## src/rtl/bus_arb_pkg.sv

```systemverilog
// Shared encodings for the two-master bus arbiter: FSM states and master ids.
package bus_arb_pkg;

  typedef enum logic [1:0] {
    IDLE = 2'b00,
    M1   = 2'b01,
    M2   = 2'b10
  } arb_state_t;

  localparam logic MST1 = 1'b0;
  localparam logic MST2 = 1'b1;

  function automatic arb_state_t owner_state(input logic id);
    return (id == MST2) ? M2 : M1;
  endfunction

endpackage

```

## src/rtl/split_tracker.sv

```systemverilog
// Holds the single outstanding split: owner, parked flags and the abandon timer.
module split_tracker
  import bus_arb_pkg::*;
#(
  parameter int SPLIT_TIMEOUT = 255,
  parameter int TIMEOUT_WIDTH = 8
) (
  input  logic clk,
  input  logic rst,
  input  logic split_set,
  input  logic split_id,
  input  logic resume,
  input  logic sresume,
  output logic split_pending,
  output logic split_owner,
  output logic msplit1,
  output logic msplit2,
  output logic split_timeout
);

  localparam logic [TIMEOUT_WIDTH-1:0] LAST_COUNT = TIMEOUT_WIDTH'(SPLIT_TIMEOUT - 1);

  logic [TIMEOUT_WIDTH-1:0] count;

  // A pending sresume freezes the timer, so resume always beats an expiring split.
  always_ff @(posedge clk or posedge rst) begin
    if (rst) begin
      split_pending <= 1'b0;
      split_owner   <= MST1;
      msplit1       <= 1'b0;
      msplit2       <= 1'b0;
      split_timeout <= 1'b0;
      count         <= '0;
    end else begin
      split_timeout <= 1'b0;
      if (resume) begin
        split_pending <= 1'b0;
        msplit1       <= 1'b0;
        msplit2       <= 1'b0;
        count         <= '0;
      end else if (split_set) begin
        split_pending <= 1'b1;
        split_owner   <= split_id;
        msplit1       <= (split_id == MST1);
        msplit2       <= (split_id == MST2);
        count         <= '0;
      end else if (split_pending && !sresume) begin
        if (count == LAST_COUNT) begin
          split_pending <= 1'b0;
          msplit1       <= 1'b0;
          msplit2       <= 1'b0;
          split_timeout <= 1'b1;
          count         <= '0;
        end else begin
          count <= count + 1'b1;
        end
      end
    end
  end

endmodule

```

## src/rtl/bus_arbiter.sv

```systemverilog
// Two-master bus arbiter with one outstanding split transaction.
// Optional round-robin arbitration in IDLE: define ARB_ROUND_ROBIN_EN.
module bus_arbiter
  import bus_arb_pkg::*;
#(
  parameter int SPLIT_TIMEOUT = 255,
  parameter int TIMEOUT_WIDTH = 8
) (
  input  logic clk,
  input  logic rst,
  input  logic breq1,
  input  logic breq2,
  input  logic ssplit,
  input  logic sresume,
  output logic bgrant1,
  output logic bgrant2,
  output logic msel,
  output logic msplit1,
  output logic msplit2,
  output logic split_grant,
  output logic split_timeout
);

  arb_state_t state;
  logic split_pending;
  logic split_owner;
  logic resume;
  logic split_set;
  logic split_id;
  logic cur_req;
  logic elig1;
  logic elig2;
  logic grant_any;
  logic grant_id;
`ifdef ARB_ROUND_ROBIN_EN
  logic last_owner;
`endif

  assign elig1     = breq1 & ~msplit1;
  assign elig2     = breq2 & ~msplit2;
  assign resume    = (state == IDLE) & split_pending & sresume;
  assign split_set = (state != IDLE) & ssplit & ~split_pending;
  assign split_id  = (state == M2) ? MST2 : MST1;
  assign cur_req   = (state == M2) ? breq2 : breq1;

  always_comb begin
    grant_any = 1'b0;
    grant_id  = MST1;
    if (resume) begin
      grant_any = 1'b1;
      grant_id  = split_owner;
    end else if (elig1 && elig2) begin
      grant_any = 1'b1;
`ifdef ARB_ROUND_ROBIN_EN
      grant_id  = (last_owner == MST1) ? MST2 : MST1;
`else
      grant_id  = MST1;
`endif
    end else if (elig1) begin
      grant_any = 1'b1;
      grant_id  = MST1;
    end else if (elig2) begin
      grant_any = 1'b1;
      grant_id  = MST2;
    end
  end

  // Grants are only issued from IDLE, which enforces the turnaround cycle.
  always_ff @(posedge clk or posedge rst) begin
    if (rst) begin
      state       <= IDLE;
      bgrant1     <= 1'b0;
      bgrant2     <= 1'b0;
      msel        <= 1'b0;
      split_grant <= 1'b0;
`ifdef ARB_ROUND_ROBIN_EN
      last_owner  <= MST2;
`endif
    end else begin
      split_grant <= 1'b0;
      case (state)
        IDLE: begin
          if (grant_any) begin
            state       <= owner_state(grant_id);
            bgrant1     <= (grant_id == MST1);
            bgrant2     <= (grant_id == MST2);
            msel        <= grant_id;
            split_grant <= resume;
`ifdef ARB_ROUND_ROBIN_EN
            last_owner  <= grant_id;
`endif
          end
        end
        M1, M2: begin
          if (split_set || !cur_req) begin
            state   <= IDLE;
            bgrant1 <= 1'b0;
            bgrant2 <= 1'b0;
          end
        end
        default: begin
          state   <= IDLE;
          bgrant1 <= 1'b0;
          bgrant2 <= 1'b0;
        end
      endcase
    end
  end

  split_tracker #(
    .SPLIT_TIMEOUT(SPLIT_TIMEOUT),
    .TIMEOUT_WIDTH(TIMEOUT_WIDTH)
  ) u_split_tracker (
    .clk          (clk),
    .rst          (rst),
    .split_set    (split_set),
    .split_id     (split_id),
    .resume       (resume),
    .sresume      (sresume),
    .split_pending(split_pending),
    .split_owner  (split_owner),
    .msplit1      (msplit1),
    .msplit2      (msplit2),
    .split_timeout(split_timeout)
  );

endmodule

```

## config.mk

```make
export PLATFORM = asap7
export DESIGN_NAME = bus_arbiter
export DESIGN_NICKNAME = d
export VERILOG_FILES = /design/src/rtl/bus_arb_pkg.sv /design/src/rtl/split_tracker.sv /design/src/rtl/bus_arbiter.sv
export SDC_FILE = /design/constraint.sdc
export NUM_CORES = 1
export LEC_CHECK = 0
export BUFFER_PORTS_ARGS = -buffer_cell BUFx2_ASAP7_75t_R
export CORE_UTILIZATION = 40
export CORNER = BC
export DETAILED_ROUTE_END_ITERATION = 10
export REMOVE_ABC_BUFFERS = 1
export SLEW_MARGIN = 20
export SYNTH_ARGS = -nofsm -noshare
export SYNTH_HDL_FRONTEND = slang
export SYNTH_SLANG_ARGS = --single-unit
```

## constraint.sdc

```tcl
# times in ps, capacitances in fF
create_clock -name clk -period 390 [get_ports clk]
set_input_delay 0 -clock clk [delete_from_list [all_inputs] [get_ports clk]]
set_output_delay 0 -clock clk [all_outputs]
set_load 2 [all_outputs]
```

==> impl_metrics.py, run 1 <==
metrics = {
    "cells_and_area": {
        "final_util": 0.5279,
        "finalInstanceArea_um2": 16.01,
        "syn_to_final_growth_pct": 24.78,
        "drive_above_1_share": 0.3252,
        "fillers": 168,
        "final_net_count": 130,
        "n_antenna_cell": 0,
        "stdcell_count": 163,
    },
    "die": {
        "io_pins": 13,
        "rows": 20,
        "core-area_um2": 30.33,
        "die_h_um": 7.663,
        "initial_utilization": 0.4231,
        "die-area_um2": 58.72,
        "die_x_um": 7.663,
    },
    "clocking": {
        "clk_pin_slew_ps": 22,
        "htreeDepth": 1,
        "cts_buffers": 3,
        "cts_sinks": 17,
        "clock_latency_ps": 32,
        "ctsRootBufferMaster": "BUFx2",
        "cts_tree": "done",
        "clk_path_buf_depth": 2,
    },
    "worst_setup_path": {
        "critPathBufInv": 0,
        "path_max_fanout": 10,
        "cp-endpoint": "u_split_tracker.msplit2",
        "cpMaxStageDelayCell": "DFFASRHQNx1",
        "r2r-start": "u_split_tracker.split_pending",
        "critPathRequiredTime_ps": 410,
        "cp.depth": 4,
        "worst-setup-path-type": "register to register",
        "regToRegEndpoint": "u_split_tracker.msplit2",
        "max_stage_delay_ps": 62,
        "crit_start": "u_split_tracker.split_pending",
        "end_kind": "register",
        "arrival_ps": 215,
        "rr_worst_depth": 4,
        "crit_chain": "NAND2x1 > AO21x1 > AND3x1 > AO32x1",
        "crit_family": "simple AND/OR/NAND/NOR gates",
        "r2r_slack_ps": 194,
        "start_kind": "register",
    },
    "logic_synthesis": {
        "ys_warn_count": 1,
        "ys_types": 21,
        "synth_flop_cell": "DFFASRHQNx1",
        "ys_seq_area_frac": 0.5023,
        "synth_cells": 87,
        "synthesis.area_um2": 12.83,
        "postSynthAreaPerCell_um2": 0.1475,
        "async_reset_ff_frac": 1.000,
        "ys_ff_latch": 17,
    },
    "timing": {
        "setup_viol": 0,
        "drv_slew": 0,
        "max_slew.worst_pin.slew_ps": 105.0,
        "skew_ps": 2.452,
        "fmax_ghz": 5.107,
        "totalNegativeSetupSlack_ps": 0,
        "hold_ws_ps": 0.8766,
        "setup_ws_ps": 194.2,
        "slew-limit-headroom": 0.6719,
        "period_minus_slack_ps": 195.8,
        "grt_setup_unrepaired": "false",
        "hold_viol_final": 0,
        "finalCritPeriodShare": 0.5020,
    },
    "placement": {
        "place_ws_ps": 197.6,
        "placed_cell_area_um2": 15.21,
        "dp_hpwl_um": 159.2,
        "globalplace.congestion": 0.4921,
        "dp.cells": 152,
        "portBuffers": 12,
    },
    "grt": {
        "grt_pass1_vias": 829,
        "grt_usage": 0.04760,
        "grt_max_degree": 18,
        "grt_pass1_wl_um": 365,
        "grt_overflow": 0,
    },
    "run": {
        "maxCapViolCount": 0,
    },
    "drt": {
        "top_layer": "M5",
        "wl_m3_um": 93,
        "drt_pass1_iterations": 2,
        "drt_iter0_drc": 26,
        "routedWlPerCell_um": 1.270,
        "m4_length_um": 23,
        "antenna_left": 0,
        "viasPerCell": 5.466,
        "m2_length_um": 83,
        "drc": 0,
        "drt_wl_total_um": 207,
        "vias": 891,
    },
    "power": {
        "p_leak_nw": 6.803,
        "power_mw": 0.2617,
        "power_density_nw_per_um2": 16350,
        "ir_drop_mv": 5.396,
    },
    "run_status": {
        "status": "completed",
    },
    "hold_path": {
        "holdCritPathClass": "input port to asynchronous set/reset pin",
    },
}
[timing repair]
action / CTS / global route
hold buffers: 7 / 0
gates resized for setup: 0 / 0
endpoints found under the hold margin: 23 / 0
setup buffers: 0 / 0
[synth_stat cells, types with 2 or more instances]
cell type    instances  area [µm²]
DFFASRHQNx1         17       6.444
INVx1               15      0.6561
AND3x1               7      0.6124
AO21x1               7      0.6124
AND2x2               6      0.5249
OR4x1                6      0.6124
OAI21x1              5      0.5832
XOR2x2               4      0.6415
AO32x1               3      0.3499
BUFx6f               2      0.2916
NAND2x1              2      0.1750
OA21x2               2      0.2041
OR2x2                2      0.1750
OR3x1                2      0.1750
[per-layer routing]
metal  up-vias  global-route usage
M1         346                   -
M2         476              0.1112
M3          60             0.08414
M4           9             0.02049
M5           0             0.02020
M6           0                   0
M7           -                   0
[worst register-to-register path, delay by kind of cell, from the launching register on]
family          cells  stage delay [ps]
simple gates        2               69
compound gates      2               52
flops               1               62
[area by class of cell]
cell class | instances | area [µm²] | area share
repair buffers | 19 | 1.385 | 0.08652
clock buffers | 4 | 0.2916 | 0.01821
flip-flops and latches | 17 | 6.444 | 0.4026
tie cells | 17 | 0.7436 | 0.04645
multi-input cells | 50 | 5.263 | 0.3288
well taps | 40 | 1.166 | 0.07286
inverters | 16 | 0.7144 | 0.04463
[power breakdown]
part           total, mW  internal [mW]  switching [mW]
clock             0.0341         0.0137          0.0203
combinational      0.121         0.0590          0.0620
sequential         0.107         0.0809          0.0257
total              0.262          0.154           0.108
[flip-flops by register name, summed over array words and instances, names as in the netlist]
register                       flops
u_split_tracker.count              8
bgrant2                            1
msel                               1
split_grant                        1
state                              1
u_split_tracker.msplit1            1
u_split_tracker.msplit2            1
u_split_tracker.split_owner        1
u_split_tracker.split_pending      1
u_split_tracker.split_timeout      1
[cell usage in the layout, fill, tap and decap left out]
| master | synthesis | routed |
|---|---|---|
| AND2x2 | 6 | 6 |
| AND3x1 | 7 | 7 |
| AO211x2 | 1 | 1 |
| AO21x1 | 7 | 7 |
| AO221x1 | 1 | 1 |
| AO32x1 | 3 | 3 |
| AOI21x1 | 1 | 1 |
| BUFx2 | 1 | 23 |
| DFFASRHQNx1 | 17 | 17 |
| INVx1 | 15 | 15 |
| INVx2 | 1 | 1 |
| NAND2x1 | 2 | 2 |
| OA21x2 | 2 | 2 |
| OAI21x1 | 5 | 5 |
| OR2x2 | 2 | 2 |
| OR3x1 | 2 | 2 |
| OR3x2 | 1 | 1 |
| OR4x1 | 6 | 6 |
| TIEHIx1 | 1 | 17 |
| XOR2x2 | 4 | 4 |
[logic make-up (layout without fill, tap and decap cells)]
group	Yosys count	in the layout	share of synthesized area
AOI/OAI and AO/OA	20	20	0.1750
DFF	17	17	0.5023
xor gates and xnor gates	4	4	0.05000
and+or+nand+nor	26	26	0.1852
buffers and inverters	19	39	0.08409
other	1	17	0.003409
[worst min-delay path by stage]
stage	startpoint	endpoint	slack (ps)	depth (start not counted)
finish	rst	u_split_tracker.count[2]	0.9	3
global route	breq2	bgrant2	3	5
CTS	breq2	bgrant2	0.6	5
detailed placement	breq1	state[0]	16	2
global placement	breq1	state[0]	16	2
floorplan	breq1	state[0]	3	1
Note: power is estimated with default switching activity, not from simulation.
==> run 2: changes to the inputs <==
- clock period: 390 -> 171 ps (I/O delays scaled with it)
==> run 2 against run 1 <==
Compared with the run above:
- the run now ends with negative setup slack unresolved
- critical endpoint is now u_split_tracker.count[7]
- clock power rose by 130%
- global-route usage increased by 0.90 points
- largest cell class unchanged
- first-iteration DRC count decreased by 62%
- maximum frequency grew 12%
- sequential share of layout area down 3.8 points
- setup slack worse by 200 ps
==> impl_metrics.py, run 2 (synthesis gave the netlist of run 1 again) <==
metrics = {
    "die": {
        "io_pins": 13,
        "rows": 20,
        "die_x_um": 7.663,
        "die_h_um": 7.663,
        "die-area_um2": 58.72,
        "initial_utilization": 0.4231,
        "core-area_um2": 30.33,
    },
    "drt": {
        "wl_m3_um": 121,
        "drt_wl_total_um": 248,
        "drt_iter0_drc": 10,
        "vias": 949,
        "top_layer": "M5",
        "viasPerCell": 5.272,
        "m4_length_um": 19,
        "routedWlPerCell_um": 1.378,
        "drt_pass1_iterations": 3,
        "antenna_left": 0,
        "m2_length_um": 98,
        "drc": 0,
    },
    "worst_setup_path": {
        "start_kind": "register",
        "regToRegEndpoint": "u_split_tracker.count[7]",
        "r2r-start": "u_split_tracker.count[2]",
        "path_max_fanout": 3,
        "rr_worst_depth": 5,
        "cp-endpoint": "u_split_tracker.count[7]",
        "r2r_slack_ps": -4,
        "worst-setup-path-type": "register to register",
        "end_kind": "register",
        "critPathRequiredTime_ps": 193,
        "crit_start": "u_split_tracker.count[2]",
        "arrival_ps": 198,
    },
    "clocking": {
        "cts_tree": "done",
        "clk_pin_slew_ps": 22,
        "cts_sinks": 17,
        "cts_buffers": 3,
        "ctsRootBufferMaster": "BUFx2",
        "clock_latency_ps": 33,
        "htreeDepth": 1,
        "clk_path_buf_depth": 2,
    },
    "cells_and_area": {
        "largest_register_ffs": 8,
        "stdcell_count": 180,
        "drive_above_1_share": 0.4357,
        "final_net_count": 147,
        "n_antenna_cell": 0,
        "regMostFlops": "u_split_tracker.count",
        "fillers": 170,
        "syn_to_final_growth_pct": 37.73,
        "final_cell_mix": "BUFx2, DFFASRHQNx1, TIEHIx1",
        "mostFrequentLayoutCell": "BUFx2",
        "finalInstanceArea_um2": 17.67,
    },
    "timing": {
        "totalNegativeSetupSlack_ps": -13.01,
        "period_minus_slack_ps": 175.4,
        "skew_ps": 2.307,
        "fmax_ghz": 5.701,
        "slew-limit-headroom": 0.6702,
        "finalCritPeriodShare": 1.026,
        "grt_setup_unrepaired": "true",
        "hold_viol_final": 0,
        "max_slew.worst_pin.slew_ps": 105.5,
        "setup_ws_ps": -4.397,
        "setup_viol": 6,
        "drv_slew": 0,
    },
    "run_status": {
        "violations": "negative setup slack",
        "status": "finished, violations left",
    },
    "run": {
        "maxCapViolCount": 0,
    },
    "placement": {
        "portBuffers": 12,
        "globalplace.congestion": 0.5218,
        "dp_hpwl_um": 187,
        "dp.cells": 163,
        "placed_cell_area_um2": 16.23,
    },
    "grt": {
        "grt_pass1_wl_um": 416,
        "grt_max_degree": 18,
        "grt_usage": 0.05660,
        "grt_overflow": 0,
        "grt_pass1_vias": 930,
    },
    "power": {
        "power_density_nw_per_um2": 39600,
        "p_leak_nw": 8.952,
        "power_mw": 0.6998,
        "ir_drop_mv": 13.12,
    },
    "hold_path": {
        "holdCritPathClass": "input port to asynchronous set/reset pin",
    },
}
==> run 2: cell types whose count changed in the layout (fill, tap and decap cells not counted), sizes merged <==
cell / before / now
BUF: 23 / 40
==> run 2: metal layers <==
| metal | vias up | GRT usage |
|---|---|---|
| M5 | 0 | 0.02814 |
| M3 | 46 | 0.1125 |
| M1 | 380 | - |
| M6 | 0 | 0 |
| M7 | - | 0 |
| M2 | 515 | 0.1188 |
| M4 | 8 | 0.01837 |
==> run 2: stage by stage <==
| stage | hold WS [ps] | utilization | setup slack, ps |
|---|---|---|---|
| 6_report | 0.4888 | 0.5827 | -4.397 |
| 5_1_grt | 2.360 | 0.5827 | -7.027 |
| 4_1_cts | 1.813 | 0.5716 | -3.817 |
| 3_5_place_dp | 16.65 | 0.5351 | -5.588 |
| 3_3_place_gp | 15.91 | 0.5351 | -5.071 |
| 2_1_floorplan | 2.918 | - | -14.39 |
==> run 2: power breakdown <==
part | switching (mW) | total (mW) | internal, mW | leakage (nW)
Sequential | 0.0346 | 0.219 | 0.184 | 1.82
Combinational | 0.191 | 0.402 | 0.212 | 6.96
Clock | 0.0472 | 0.0785 | 0.0313 | 0.174
Total | 0.272 | 0.700 | 0.427 | 8.95
==> run 2: area by class of cell <==
| cell class | count | area (µm²) | area share |
|---|---|---|---|
| sequential | 17 | 6.444 | 0.3647 |
| multi-input combinational | 50 | 5.380 | 0.3045 |
| timing repair buffer | 36 | 2.931 | 0.1658 |
| tap | 40 | 1.166 | 0.06601 |
| tie | 17 | 0.7436 | 0.04208 |
| inverter | 16 | 0.7144 | 0.04043 |
| clock buffer | 4 | 0.2916 | 0.01650 |
==> run 2: how the worst min path moves through the flow <==
stage / slack [ps] / to / from / cells past startpoint
global placement: 16 / state[0] / breq1 / 2
finish: 0.5 / u_split_tracker.split_pending / rst / 3
global route: 2 / state[0] / breq1 / 4
CTS: 2 / u_split_tracker.count[6] / rst / 3
detailed placement: 17 / state[0] / breq1 / 2
floorplan: 3 / state[0] / breq1 / 1
==> run 2: worst max-delay path: stages, from the launching register on <==
cell and delay [ps]:
DFFASRHQNx1 47, OR4x1 32, OR4x1 27, AO21x1 20, XOR2x2 25, AND2x2 14
==> run 2: timing repair <==
item / 4_1_cts / 5_1_grt
pin swaps: 4 / 6
gates resized for setup: 3 / 2
cloned: 0 / 0
hold buffers: 7 / 0
hold endpoints to repair: 22 / 0
setup buffers: 3 / 3
setup endpoints to repair: 4 / 6
==> run 3: changes to the inputs <==
- REMOVE_ABC_BUFFERS: 1 -> default
==> run 3 against run 2 <==
Compared with the run above:
- the run ends with negative hold slack, negative setup slack unresolved
- global-route usage shrank 0.43 points
- maximum frequency rose by 0.87%
- worst hold slack lost 0.55 ps
- first-iteration DRC count decreased by 20%
- cell count is 0.56% lower
- clock-buffer cell count did not move
- critical endpoint unchanged
- largest power group unchanged
- highest routed layer unchanged
==> impl_metrics.py, run 3 (synthesis gave the netlist of run 1 again) <==
metrics = {
    "clocking": {
        "cts_tree": "done",
        "cts_sinks": 17,
        "ctsRootBufferMaster": "BUFx2",
        "htreeDepth": 1,
        "clk_path_buf_depth": 2,
        "cts_buffers": 3,
        "clock_latency_ps": 33,
        "clk_pin_slew_ps": 22,
    },
    "grt": {
        "grt_overflow": 0,
        "grt_pass1_wl_um": 392,
        "grt_pass1_vias": 944,
        "grt_usage": 0.05229,
        "grt_max_degree": 18,
    },
    "worst_setup_path": {
        "r2r_slack_ps": -3,
        "critPathRequiredTime_ps": 193,
        "rr_worst_depth": 5,
        "regToRegEndpoint": "u_split_tracker.count[7]",
        "cp.depth": 5,
        "start_kind": "register",
        "crit_family": "simple AND/OR/NAND/NOR gates",
        "arrival_ps": 196,
        "max_stage_delay_ps": 46,
        "r2r-start": "u_split_tracker.count[2]",
        "cpMaxStageDelayCell": "DFFASRHQNx1",
        "path_max_fanout": 3,
        "crit_path_frequent_cell": "OR4x1",
        "crit_chain": "OR4x1 > OR4x1 > AO21x1 > XOR2x2 > AND2x2",
        "end_kind": "register",
        "worst-setup-path-type": "register to register",
        "critPathBufInv": 0,
    },
    "placement": {
        "dp_hpwl_um": 180.2,
        "place_ws_ps": -6.214,
        "globalplace.congestion": 0.4796,
        "dp.cells": 165,
        "portBuffers": 12,
    },
    "timing": {
        "hold_viol_final": 1,
        "setup_viol": 1,
        "max_slew.worst_pin.slew_ps": 104.4,
        "grt_setup_unrepaired": "true",
        "setup_ws_ps": -2.889,
        "drv_slew": 0,
        "fmax_ghz": 5.751,
        "slew-limit-headroom": 0.6736,
        "finalCritPeriodShare": 1.017,
        "period_minus_slack_ps": 173.9,
        "hold_ws_ps": -0.05863,
        "totalNegativeSetupSlack_ps": -2.889,
        "skew_ps": 2.807,
    },
    "run": {
        "maxCapViolCount": 0,
    },
    "drt": {
        "drt_wl_total_um": 227,
        "vias": 956,
        "drt_iter0_drc": 8,
        "antenna_left": 0,
        "routedWlPerCell_um": 1.268,
        "drc": 0,
        "viasPerCell": 5.341,
        "drt_pass1_iterations": 2,
    },
    "die": {
        "die_x_um": 7.663,
        "die-area_um2": 58.72,
        "initial_utilization": 0.4231,
        "rows": 20,
        "core-area_um2": 30.33,
        "io_pins": 13,
        "die_h_um": 7.663,
    },
    "cells_and_area": {
        "final_net_count": 146,
        "stdcell_count": 179,
        "n_antenna_cell": 0,
        "regMostFlops": "u_split_tracker.count",
        "mostFrequentLayoutCell": "BUFx2",
        "fillers": 166,
        "largest_register_ffs": 8,
        "drive_above_1_share": 0.4388,
        "syn_to_final_growth_pct": 36.60,
        "final_util": 0.5779,
        "final_cell_mix": "BUFx2, DFFASRHQNx1, TIEHIx1",
    },
    "power": {
        "ir_drop_mv": 12.95,
        "power_density_nw_per_um2": 39160,
        "seqPwrFrac": 0.313,
        "p_leak_nw": 8.625,
        "clock_power_share": 0.114,
        "internal-power_mw": 0.4184,
        "switching_power_mw": 0.2679,
        "switching_share": 0.3903,
        "p_comb_frac": 0.573,
    },
    "hold_path": {
        "holdCritPathClass": "input port to asynchronous set/reset pin",
    },
    "run_status": {
        "status": "finished, violations left",
        "violations": "negative hold slack, negative setup slack",
    },
}
[run 3: changes by cell type in the layout (fill, tap and decap cells not counted)]
cell and delta:
AND2x2 +1, NAND2x2 +1, AND2x4 -1, NAND2x1 -1, BUFx6f -1
[run 3: what timing repair did]
action / CTS / global route
resized for setup: 2 / 0
setup buffers: 2 / 1
endpoints found under the setup margin: 6 / 4
pin swaps: 2 / 6
hold buffers: 7 / 0
endpoints found under the hold margin: 22 / 0
[run 3: final cells by class]
| cell class | instances | area, µm² | area share |
|---|---|---|---|
| repair buffers | 35 | 2.785 | 0.1589 |
| inverters | 16 | 0.7144 | 0.04077 |
| tie cells | 17 | 0.7436 | 0.04243 |
| well taps | 40 | 1.166 | 0.06656 |
| flip-flops and latches | 17 | 6.444 | 0.3677 |
| multi-input cells | 50 | 5.380 | 0.3070 |
| clock buffers | 4 | 0.2916 | 0.01664 |
[run 3: worst reg2reg max path: cells and delay by family, from the launching register on]
kind | cells | stage delay, ps
AO/OA/AOI/OAI | 1 | 19
XOR/XNOR | 1 | 25
flip-flops | 1 | 46
AND/OR/NAND/NOR | 3 | 74
[run 3: power groups by stage]
| stage | logic (mW) | clock network [mW] | registers [mW] |
|---|---|---|---|
| 5_1_grt | 0.410 | 0.0841 | 0.218 |
| 3_5_place_dp | 0.366 | 0 | 0.224 |
| 3_3_place_gp | 0.364 | 0 | 0.223 |
| 6_report | 0.393 | 0.0785 | 0.215 |
| 4_1_cts | 0.385 | 0.0790 | 0.216 |
| 2_1_floorplan | 0.279 | 0 | 0.224 |
[run 3: per-layer routing]
layer | routed length, µm | vias up | global-route usage
M1 | - | 378 | -
M2 | 86 | 523 | 0.1086
M3 | 111 | 45 | 0.1024
M4 | 19 | 10 | 0.01837
M5 | 10 | 0 | 0.02814
M6 | 0 | 0 | 0
M7 | 0 | - | 0
[run 3: per-stage QoR]
step	total power, mW	hold slack, ps	area, µm²
after floorplan	0.5023	2.918	13.63
after global placement	0.5870	15.88	16.43
after detailed placement	0.5898	16.32	16.43
after CTS	0.6806	1.097	17.44
after global routing	0.7122	1.960	17.53
final	0.6863	-0.05863	17.53
[run 3: worst max path at each step]
stage,start,end,slack [ps]
2_1_floorplan,u_split_tracker.count[1],u_split_tracker.count[7],-3
3_3_place_gp,u_split_tracker.split_pending,u_split_tracker.msplit1,-0.8
6_report,u_split_tracker.count[2],u_split_tracker.count[7],-3
4_1_cts,u_split_tracker.count[1],u_split_tracker.count[7],-2
3_5_place_dp,u_split_tracker.split_pending,u_split_tracker.msplit2,-6
5_1_grt,u_split_tracker.count[2],u_split_tracker.count[7],-6
